$ cat src/rtl/stream_src_pkg.sv
// -----------------------------------------------------------------------------
// stream_src_pkg
// Shared types and constants for the stream_source traffic generator.
//   - stream_src_state_t : burst FSM states
//   - WIDTH/CNT_W/GAP_W  : default data, beat-counter and gap-counter widths
//   - LFSR_TAPS_*        : default Galois (right-shift) feedback masks
// Optional feature macro: STREAM_SRC_LFSR_EN (LFSR data pattern).
// -----------------------------------------------------------------------------
package stream_src_pkg;

    typedef enum logic [1:0] {
        IDLE = 2'd0,
        RUN  = 2'd1,
        GAP  = 2'd2,
        DONE = 2'd3
    } stream_src_state_t;

    localparam int WIDTH_DEF = 8;
    localparam int CNT_W_DEF = 16;
    localparam int GAP_W_DEF = 8;

    // Maximal-length masks for a right-shifting Galois LFSR.
    localparam logic [7:0]  LFSR_TAPS_8  = 8'hB8;
    localparam logic [15:0] LFSR_TAPS_16 = 16'hB400;
    localparam logic [31:0] LFSR_TAPS_32 = 32'h8020_0003;

endpackage

$ cat src/rtl/stream_src_if.sv
// -----------------------------------------------------------------------------
// stream_src_if
// Control and beat-stream bundle of stream_source.
//   master modport (the source): takes start/abort/num_beats/gap_cycles/seed
//     (and lfsr_mode with STREAM_SRC_LFSR_EN), drives busy/done/dout_valid/dout.
//   slave modport (controller + consumer): the mirror image.
// Optional feature macro: STREAM_SRC_LFSR_EN adds lfsr_mode.
// -----------------------------------------------------------------------------
interface stream_src_if
    import stream_src_pkg::*;
#(
    parameter int WIDTH = WIDTH_DEF,
    parameter int CNT_W = CNT_W_DEF,
    parameter int GAP_W = GAP_W_DEF
);
    logic             start;
    logic             abort;
    logic [CNT_W-1:0] num_beats;
    logic [GAP_W-1:0] gap_cycles;
    logic [WIDTH-1:0] seed;
`ifdef STREAM_SRC_LFSR_EN
    logic             lfsr_mode;
`endif
    logic             busy;
    logic             done;
    logic             dout_valid;
    logic [WIDTH-1:0] dout;

`ifdef STREAM_SRC_LFSR_EN
    modport master (
        input  start, abort, num_beats, gap_cycles, seed, lfsr_mode,
        output busy, done, dout_valid, dout
    );
    modport slave (
        output start, abort, num_beats, gap_cycles, seed, lfsr_mode,
        input  busy, done, dout_valid, dout
    );
`else
    modport master (
        input  start, abort, num_beats, gap_cycles, seed,
        output busy, done, dout_valid, dout
    );
    modport slave (
        output start, abort, num_beats, gap_cycles, seed,
        input  busy, done, dout_valid, dout
    );
`endif

endinterface

$ cat src/rtl/stream_src_lfsr.sv
// -----------------------------------------------------------------------------
// stream_src_lfsr
// Combinational next-word function for stream_source.
//   i_word      : current beat data
//   i_lfsr_mode : 1 = Galois LFSR step, 0 = increment (STREAM_SRC_LFSR_EN only)
//   o_next      : next beat data
// Optional feature macro: STREAM_SRC_LFSR_EN. Without it the word simply
// increments, wrapping from all-ones to zero.
// -----------------------------------------------------------------------------
module stream_src_lfsr #(
    parameter int WIDTH = 8
`ifdef STREAM_SRC_LFSR_EN
    ,
    parameter logic [WIDTH-1:0] LFSR_TAPS = 8'hB8
`endif
) (
    input  logic [WIDTH-1:0] i_word,
`ifdef STREAM_SRC_LFSR_EN
    input  logic             i_lfsr_mode,
`endif
    output logic [WIDTH-1:0] o_next
);

    logic [WIDTH-1:0] w_incr;
    assign w_incr = i_word + WIDTH'(1);

`ifdef STREAM_SRC_LFSR_EN
    // Right-shifting Galois step: the bit shifted out decides whether the
    // feedback mask is folded back in.
    logic [WIDTH-1:0] w_lfsr;
    assign w_lfsr = (i_word >> 1) ^ (i_word[0] ? LFSR_TAPS : '0);
    assign o_next = i_lfsr_mode ? w_lfsr : w_incr;
`else
    assign o_next = w_incr;
`endif

endmodule

$ cat src/rtl/stream_source.sv
// -----------------------------------------------------------------------------
// stream_source
// Transmit end of a single-beat valid/data stream (no backpressure). Sends a
// burst of num_beats words with gap_cycles idle cycles between beats and
// pulses done for one cycle at the end.
//   clk   : sole clock, rising edge
//   rst_n : asynchronous active-low reset
//   bus   : stream_src_if.master (start, abort, num_beats, gap_cycles, seed,
//           [lfsr_mode] in; busy, done, dout_valid, dout out)
// Optional feature macro: STREAM_SRC_LFSR_EN adds the LFSR data pattern and
// the LFSR_TAPS parameter.
// All outputs come straight from registers.
// -----------------------------------------------------------------------------
module stream_source
    import stream_src_pkg::*;
#(
    parameter int WIDTH = WIDTH_DEF,
    parameter int CNT_W = CNT_W_DEF,
    parameter int GAP_W = GAP_W_DEF
`ifdef STREAM_SRC_LFSR_EN
    ,
    parameter logic [WIDTH-1:0] LFSR_TAPS = LFSR_TAPS_8
`endif
) (
    input  logic         clk,
    input  logic         rst_n,
    stream_src_if.master bus
);

    stream_src_state_t r_state;
    logic [CNT_W-1:0]  r_num_beats;
    logic [CNT_W-1:0]  r_beat_cnt;
    logic [GAP_W-1:0]  r_gap;
    logic [GAP_W-1:0]  r_gap_cnt;
    logic [WIDTH-1:0]  r_dout;
    logic              r_dout_valid;
    logic              r_busy;
    logic              r_done;
    logic [WIDTH-1:0]  w_next;
    logic [WIDTH-1:0]  w_seed;
    logic              w_last;

`ifdef STREAM_SRC_LFSR_EN
    logic r_lfsr_mode;
    // An all-zero LFSR state never leaves zero, so substitute 1.
    assign w_seed = (bus.lfsr_mode && bus.seed == '0) ? WIDTH'(1) : bus.seed;

    stream_src_lfsr #(.WIDTH(WIDTH), .LFSR_TAPS(LFSR_TAPS)) u_next (
        .i_word      (r_dout),
        .i_lfsr_mode (r_lfsr_mode),
        .o_next      (w_next)
    );
`else
    assign w_seed = bus.seed;

    stream_src_lfsr #(.WIDTH(WIDTH)) u_next (
        .i_word (r_dout),
        .o_next (w_next)
    );
`endif

    // num_beats is never 0 in RUN, so the subtraction cannot underflow there.
    assign w_last = (r_beat_cnt == r_num_beats - CNT_W'(1));

    always_ff @(posedge clk or negedge rst_n) begin
        if (!rst_n) begin
            r_state      <= IDLE;
            r_num_beats  <= '0;
            r_beat_cnt   <= '0;
            r_gap        <= '0;
            r_gap_cnt    <= '0;
            r_dout       <= '0;
            r_dout_valid <= 1'b0;
            r_busy       <= 1'b0;
            r_done       <= 1'b0;
`ifdef STREAM_SRC_LFSR_EN
            r_lfsr_mode  <= 1'b0;
`endif
        end else begin
            r_done <= 1'b0;
            if (bus.abort) begin
                // Abort from any busy state; in IDLE it also drops a start.
                r_state      <= IDLE;
                r_dout_valid <= 1'b0;
                r_busy       <= 1'b0;
            end else begin
                case (r_state)
                    IDLE: begin
                        if (bus.start) begin
                            r_num_beats <= bus.num_beats;
                            r_gap       <= bus.gap_cycles;
                            r_beat_cnt  <= '0;
                            r_busy      <= 1'b1;
`ifdef STREAM_SRC_LFSR_EN
                            r_lfsr_mode <= bus.lfsr_mode;
`endif
                            if (bus.num_beats == '0) begin
                                r_state <= DONE;
                                r_done  <= 1'b1;
                            end else begin
                                r_state      <= RUN;
                                r_dout_valid <= 1'b1;
                                r_dout       <= w_seed;
                            end
                        end
                    end
                    RUN: begin
                        if (w_last) begin
                            r_state      <= DONE;
                            r_dout_valid <= 1'b0;
                            r_done       <= 1'b1;
                        end else if (r_gap == '0) begin
                            r_dout     <= w_next;
                            r_beat_cnt <= r_beat_cnt + CNT_W'(1);
                        end else begin
                            r_state      <= GAP;
                            r_dout_valid <= 1'b0;
                            r_gap_cnt    <= r_gap;
                        end
                    end
                    GAP: begin
                        // gap_cnt counts the idle cycles still to come,
                        // including the current one.
                        if (r_gap_cnt == GAP_W'(1)) begin
                            r_state      <= RUN;
                            r_dout_valid <= 1'b1;
                            r_dout       <= w_next;
                            r_beat_cnt   <= r_beat_cnt + CNT_W'(1);
                            r_gap_cnt    <= '0;
                        end else begin
                            r_gap_cnt <= r_gap_cnt - GAP_W'(1);
                        end
                    end
                    DONE: begin
                        r_state <= IDLE;
                        r_busy  <= 1'b0;
                    end
                    default: begin
                        r_state      <= IDLE;
                        r_dout_valid <= 1'b0;
                        r_busy       <= 1'b0;
                    end
                endcase
            end
        end
    end

    assign bus.busy       = r_busy;
    assign bus.done       = r_done;
    assign bus.dout_valid = r_dout_valid;
    assign bus.dout       = r_dout;

endmodule
$ cat src/flat_wrapper.sv
// flat-port wrapper written by rule: the top's interface ports become plain ports
module stream_source_flat import stream_src_pkg::*;
#(
    parameter int WIDTH = WIDTH_DEF,
    parameter int CNT_W = CNT_W_DEF,
    parameter int GAP_W = GAP_W_DEF

)
  (clk, rst_n, bus_start, bus_abort, bus_num_beats, bus_gap_cycles, bus_seed, bus_busy, bus_done, bus_dout_valid, bus_dout);
  stream_src_if #(.WIDTH(WIDTH), .CNT_W(CNT_W), .GAP_W(GAP_W)) bus_i ();
  input  logic clk;
  input  logic rst_n;
  input wire logic [$bits(bus_i.start)-1:0] bus_start;
  input wire logic [$bits(bus_i.abort)-1:0] bus_abort;
  input wire logic [$bits(bus_i.num_beats)-1:0] bus_num_beats;
  input wire logic [$bits(bus_i.gap_cycles)-1:0] bus_gap_cycles;
  input wire logic [$bits(bus_i.seed)-1:0] bus_seed;
  output wire logic [$bits(bus_i.busy)-1:0] bus_busy;
  output wire logic [$bits(bus_i.done)-1:0] bus_done;
  output wire logic [$bits(bus_i.dout_valid)-1:0] bus_dout_valid;
  output wire logic [$bits(bus_i.dout)-1:0] bus_dout;
  assign bus_i.start = bus_start;
  assign bus_i.abort = bus_abort;
  assign bus_i.num_beats = bus_num_beats;
  assign bus_i.gap_cycles = bus_gap_cycles;
  assign bus_i.seed = bus_seed;
  assign bus_busy = bus_i.busy;
  assign bus_done = bus_i.done;
  assign bus_dout_valid = bus_i.dout_valid;
  assign bus_dout = bus_i.dout;
  stream_source #(.WIDTH(WIDTH), .CNT_W(CNT_W), .GAP_W(GAP_W)) u_core (.clk(clk), .rst_n(rst_n), .bus(bus_i));
endmodule
$ cat config.mk
export PLATFORM = asap7
export DESIGN_NAME = stream_source_flat
export DESIGN_NICKNAME = d
export VERILOG_FILES = /design/src/rtl/stream_src_pkg.sv /design/src/rtl/stream_src_if.sv /design/src/rtl/stream_src_lfsr.sv /design/src/rtl/stream_source.sv /design/src/flat_wrapper.sv
export SDC_FILE = /design/constraint.sdc
export NUM_CORES = 1
export LEC_CHECK = 0
export BUFFER_PORTS_ARGS = -buffer_cell BUFx2_ASAP7_75t_R
export CAP_MARGIN = 20
export CORE_MARGIN = 2
export CORE_UTILIZATION = 61
export CORNER = TC
export CTS_BUF_LIST = BUFx2_ASAP7_75t_R BUFx4_ASAP7_75t_R BUFx8_ASAP7_75t_R
export DETAILED_ROUTE_END_ITERATION = 16
export HOLD_SLACK_MARGIN = 8.0
export PLACE_DENSITY = 0.84
export SLEW_MARGIN = 10
export SYNTH_ARGS = -nofsm -noshare
export SYNTH_HDL_FRONTEND = slang
export SYNTH_SLANG_ARGS = --single-unit
$ cat constraint.sdc
# times in ps, capacitances in fF
create_clock -name clk -period 520 [get_ports clk]
set_input_delay 26 -clock clk [delete_from_list [all_inputs] [get_ports clk]]
set_output_delay 26 -clock clk [all_outputs]
set_load 10 [all_outputs]
---- Word-level counts from Yosys, hierarchy flattened ----
Index checks and enable logic that the tools add are counted.
storage, ports and cells
  register bits ........................... 61
  bits in latches ......................... 0
  RAM bits ................................ 0
  bits in read-only memories .............. 0
  output and inout bits ................... 11
  logic and storage cells ................. 80
  memories ................................ 0
cells by class
  add/sub/neg operators ................... 4
  multiply operators ...................... 0
  div/mod/pow operators ................... 0
  $lt $le $gt $ge ......................... 0
  equality and inequality tests ........... 15
  shifts and indexed selects .............. 0
  muxes and demuxes ....................... 37
  bitwise logic cells ..................... 1
  reduce and logical (&&, ||, !) cells .... 14
operators by type and width
  cell                                                                   count
  16-bit 2-to-1 mux                                                      4
  8-bit 2-to-1 mux                                                       8
  16-bit case mux with 3 select lines                                    1
  8-bit case mux with 3 select lines                                     1
  16-bit by 1-bit adder with 16-bit output, second input constant        1
  16-bit equality test                                                   1
  16-bit logical NOT                                                     1
  8-bit case mux with 2 select lines                                     1
  16-bit by 1-bit subtractor with 16-bit output, second input constant   1
  1-bit 2-to-1 mux                                                       12
  2-bit 2-to-1 mux                                                       6
  8-bit by 1-bit adder with 8-bit output, second input constant          1
  8-bit by 1-bit equality test with 1-bit output, second input constant  1
  8-bit logical NOT                                                      1
  2-bit != test, second input constant                                   4
  2-bit case mux with 4 select lines                                     1
  8-bit by 1-bit subtractor with 8-bit output, second input constant     1
  7-bit AND reduction                                                    1
  3-bit != test, second input constant                                   2
  3-bit AND reduction                                                    2
  6-bit AND reduction                                                    1
  3-bit nonzero test                                                     2
  5-bit AND reduction                                                    1
  2-bit equality test, second input constant                             2
  12 further kinds                                                       14

---- Logic depth before layout (Yosys ltp) ----
  depth after elaboration ................. 5
  gate-level depth with buffers ........... 10

---- Cells and area by module ----
Synthesis repeated with hierarchy kept, for this count alone.
second synthesis, totals
  cell total of the unflattened synthesis .. 479
  area, all modules ....................... 64.794 um^2
modules (own cells, without submodules)
  module           times used  cells each  area an instance (um^2)
  stream_source    1           465         63.029
  stream_src_lfsr  1           14          1.764

---- Least setup slack after synthesis ----
OpenSTA, ideal clock, no wires.
  path type ............................... flip-flop to flip-flop
  from .................................... register u_core.r_num_beats[2]
  to ...................................... register u_core.r_beat_cnt[2]
  setup time .............................. 28.3 ps
  arrival ................................. 404.5 ps
  data required time ...................... 491.7 ps
  slack ................................... 87.2 ps
  stages on the path, launching flop included .. 11
  clock period less this slack ............ 432.8 ps
  cells stage by stage .................... DFFASRHQNx1 > AND5x2 > BUFx6f > AND4x2 > XNOR2x2 > OR4x1 > OR5x1 > BUFx6f > BUFx12f > OA211x2 > OAI22x1
between the ends
  longest elaborated chain between the ends .. 4
ends and longest elaborated chain
  what                                           line                  RTL
  start: declaration                             stream_source.sv:31   logic [CNT_W-1:0] r_num_beats;
  start signal: assignment                       stream_source.sv:90   r_num_beats <= bus.num_beats;
  16-bit by 1-bit subtractor with 16-bit output  stream_source.sv:63   assign w_last = (r_beat_cnt == r_num_beats - CNT_W'(1));
  16-bit equality test                           stream_source.sv:63
  2-bit != test (no source line)                 -
  6-bit AND reduction (no source line)           -
  end signal: assignment                         stream_source.sv:114  r_beat_cnt <= r_beat_cnt + CNT_W'(1);
  end signal: assignment                         stream_source.sv:128  r_beat_cnt <= r_beat_cnt + CNT_W'(1);
  end: declaration                               stream_source.sv:32   logic [CNT_W-1:0] r_beat_cnt;
No other way between the ends.
A chain may end at the register's enable or synchronous reset.

---- Final worst setup path ----
  from .................................... register u_core.r_num_beats[2]
  to ...................................... register u_core.r_gap_cnt[0]
between the ends
  longest elaborated chain between the ends .. 4
ends and longest elaborated chain
  what                                           line                  RTL
  16-bit by 1-bit subtractor with 16-bit output  stream_source.sv:63
  16-bit equality test                           stream_source.sv:63
  2-bit != test (no source line)                 -
  4-bit AND reduction (no source line)           -
  end signal: assignment                         stream_source.sv:118  r_gap_cnt <= r_gap;
  end signal: assignment                         stream_source.sv:131  r_gap_cnt <= r_gap_cnt - GAP_W'(1);
  end: declaration                               stream_source.sv:34   logic [GAP_W-1:0] r_gap_cnt;
No other way between the ends.

==> impl_metrics.csv <==
group,metric,value,unit
power,power_density,7807,mW/mm²
power,seq_power_share,37.9,%
place,dp_hpwl,919.6,µm
timing,fin_crit_sh,90.38,%
drt,ant_nets,0,
power,p_comb_share,47.6,%
timing,worst_slew_margin_rel,37.85,%
drt,avgRoutedWirePerCell,1.977,µm
clock_network,worstSkewPairLatency,63,ps
floorplanning,rows,36,
power,vdd_drop_max,3.748,mV
clock_network,cts_root_buffer,"BUFx2",
timing,drv_slew,0,
global_route,grt_pass1_vias,4393,
power,switching_share,43.49,%
timing,whs,11.55,ps
timing,rsz0062_at_grt,"no",
timing,worstMarginPinSlew,198.9,ps
clock_network,cts_tree,"built",
setup_path,ff2ff_setup_slack,50,ps
setup_path,start_kind,"flip-flop",
setup_path,crit_type,"reg -> reg",
min_path,worstHoldStart,"bus_abort",
min_path,min_path_type,"in -> reg",
drt,top_layer_used,"M5",
synth,synth_top_area_cell,"DFFASRHQNx1",
finish,antenna_cells,0,
synth,syn_inst,428,
floorplanning,top_level_ports,47,
synth,ys_top_cells_by_area,"DFFASRHQNx1, AO21x1, AND3x1",
power,p_sw,0.0002445,W
synth,ys_warn_count,1,
setup_path,crit_required,567,ps
timing,fin_tns_setup,0,ps
setup_path,reg2regPathDepth,8,
run,cap_violations,0,
clock_network,clkSlewWorstSetupHoldPaths,33,ps
global_route,grt_use_total,8.141,%
clock_network,cts_buffer_depth,2,
finish,utilization,74.98,%
floorplanning,die_w,13.93,µm
floorplanning,start_util,62.67,%
power,pwr-share-clk,14.5,%
floorplanning,die_area,194.2,µm²
clock_network,cts_sinks,61,
floorplanning,die_h,13.93,µm
drt,drc,0,
place,portBuffers,46,
synth,ys.flop_type,"DFFASRHQNx1",
synth,yosysUniqueCellTypes,38,
synth,async_reset_ff_share,100.0,%
timing,final_hold_viol_count,0,
finish,fillers,445,
global_route,grt.overflow.total,0,
synth,synth.cells.most_frequent,"DFFASRHQNx1, AO21x1, INVx1",
finish,drive_gt1_share,36.61,%
clock_network,cts_inserted_buffers,9,
finish,nets,623,
synth,avgSynthCellArea,0.1407,µm²
place,gp_congestion,0.5826,
power,finalPower,0.0005623,W
synth,ys_seq_area_share,38.41,%
timing,worst_clock_skew,6.846,ps
place,pre_cts_slack,61.46,ps
timing,fin_crit,470.0,ps
global_route,grt_max_degree,62,
synth,ys_ff_latch,61,
floorplanning,core,96.05,µm²
setup_path,crit_path_max_fanout,42,
drt,m4WireLength,135,µm
drt,wl_m2,475,µm
setup_path,rr_startpoint,"u_core.r_num_beats[2]$_DFFE_PN0P_",
min_path,hold_end,"u_core.r_state[1]$_DFFE_PN0P_",
setup_path,cp.arrival,517,ps
synth,synth_area,60.20,µm²
min_path,min_path_cells,4,
timing,worst_slack,50.00,ps
drt,dr.pass1.iters,4,
synth,synth.most_common_cell,"DFFASRHQNx1",
drt,wl_m3,668,µm
timing,max_freq,2128,MHz
setup_path,setup.worst_path.end_class,"flip-flop",
drt,wirelength,1309,µm
drt,vias_per_cell,7.122,
timing,setup_viol_count_final,0,
setup_path,r2r-end,"u_core.r_gap_cnt[0]$_DFFE_PN0P_",
finish,syn_to_final_growth,19.64,%
run_status,status,"completed",
global_route,grt_pass1_wl,2112,µm
drt,first_iter_violations,145,
clock_network,htreeDepth,3,
power,p_leak,48.19,nW
synth,synth_top_area_share,38.41,%
power,intPower,0.0003177,W
drt,num_vias,4715,
-- through the flow --
stage	area, µm²	instances
2_1_floorplan	62.83	488
3_3_place_gp	66.38	587
3_5_place_dp	66.38	587
4_1_cts	71.81	659
5_1_grt	72.03	662
6_report	72.03	662
-- registers in the layout, indices dropped and copies added, names as in the netlist --
name                   cells
u_core.bus.dout            8
u_core.r_num_beats        16
u_core.r_gap_cnt           8
u_core.r_gap               8
u_core.r_state             2
u_core.bus.busy            1
u_core.bus.done            1
u_core.bus.dout_valid      1
u_core.r_beat_cnt         16
-- cell type report --
cell class / count / area [µm²] / share of cell area (%)
repair buffers: 110 / 8.179 / 11.36
clock inverters: 2 / 0.1166 / 0.1619
tie cells: 61 / 2.668 / 3.704
well taps: 72 / 2.100 / 2.915
clock buffers: 12 / 1.079 / 1.498
inverters: 42 / 1.837 / 2.551
multi-input cells: 302 / 32.92 / 45.71
flip-flops and latches: 61 / 23.12 / 32.11
-- power groups by stage --
stage                     clock [W]  combinational (W)  sequential [W]
after floorplan                   0           0.000234        0.000204
final                     0.0000816           0.000267        0.000213
after detailed placement          0           0.000257        0.000216
after global routing      0.0000846           0.000278        0.000216
after CTS                 0.0000799           0.000265        0.000212
after global placement            0           0.000253        0.000215
-- worst max-delay path by stage --
| stage | startpoint | end | slack, ps | cells past startpoint |
|---|---|---|---|---|
| 2_1_floorplan | u_core.r_num_beats[2]$_DFFE_PN0P_ | u_core.r_beat_cnt[2]$_DFFE_PN0P_ | 87 | 10 |
| 3_3_place_gp | u_core.r_num_beats[2]$_DFFE_PN0P_ | u_core.r_gap_cnt[0]$_DFFE_PN0P_ | 67 | 8 |
| 3_5_place_dp | u_core.r_num_beats[2]$_DFFE_PN0P_ | u_core.r_gap_cnt[0]$_DFFE_PN0P_ | 61 | 8 |
| 4_1_cts | u_core.r_num_beats[2]$_DFFE_PN0P_ | u_core.r_gap_cnt[0]$_DFFE_PN0P_ | 58 | 8 |
| 5_1_grt | u_core.r_num_beats[2]$_DFFE_PN0P_ | u_core.r_gap_cnt[0]$_DFFE_PN0P_ | 39 | 8 |
| 6_report | u_core.r_num_beats[2]$_DFFE_PN0P_ | u_core.r_gap_cnt[0]$_DFFE_PN0P_ | 50 | 8 |
-- layer usage --
layer	vias up	GRT usage [%]
M4	29	2.295
M5	0	1.975
M6	0	0
M7	-	0
M2	2573	18.23
M3	335	16.94
M1	1778	-
-- kinds of logic after synthesis --
group / count (synthesis) / synth area share [%]
other cells: 1 / 0.07266
flops: 61 / 38.41
buf+inv: 64 / 6.830
xor+xnor: 26 / 6.975
compound gates: 114 / 21.63
simple gates: 162 / 26.08
-- layout by cell type (no fill, tap or decap), types with 18 or more instances in the layout --
master       Yosys  layout
AND2x2          18      18
AND3x1          31      31
AO21x1          42      42
BUFx2           13     117
DFFASRHQNx1     61      61
INVx1           42      42
NAND2x1         19      19
NOR2x1          30      30
OA21x2          18      18
TIEHIx1          1      61
-- critical path, stage by stage (launching register included) --
cell	delay, ps
DFFASRHQNx1	86
AND5x2	63
AND4x2	44
XNOR2x2	36
OR5x1	45
OR5x1	50
BUFx6f	39
NAND2x2	43
OA211x2	37
-- timing repair --
| action | in CTS | in global routing |
|---|---|---|
| setup endpoints to repair | 0 | 0 |
| endpoints found under the hold margin | 35 | 6 |
| gates resized for setup | 0 | 0 |
| hold buffers | 58 | 3 |
| setup buffers | 0 | 0 |
Power figures use the tool's default switching activity.
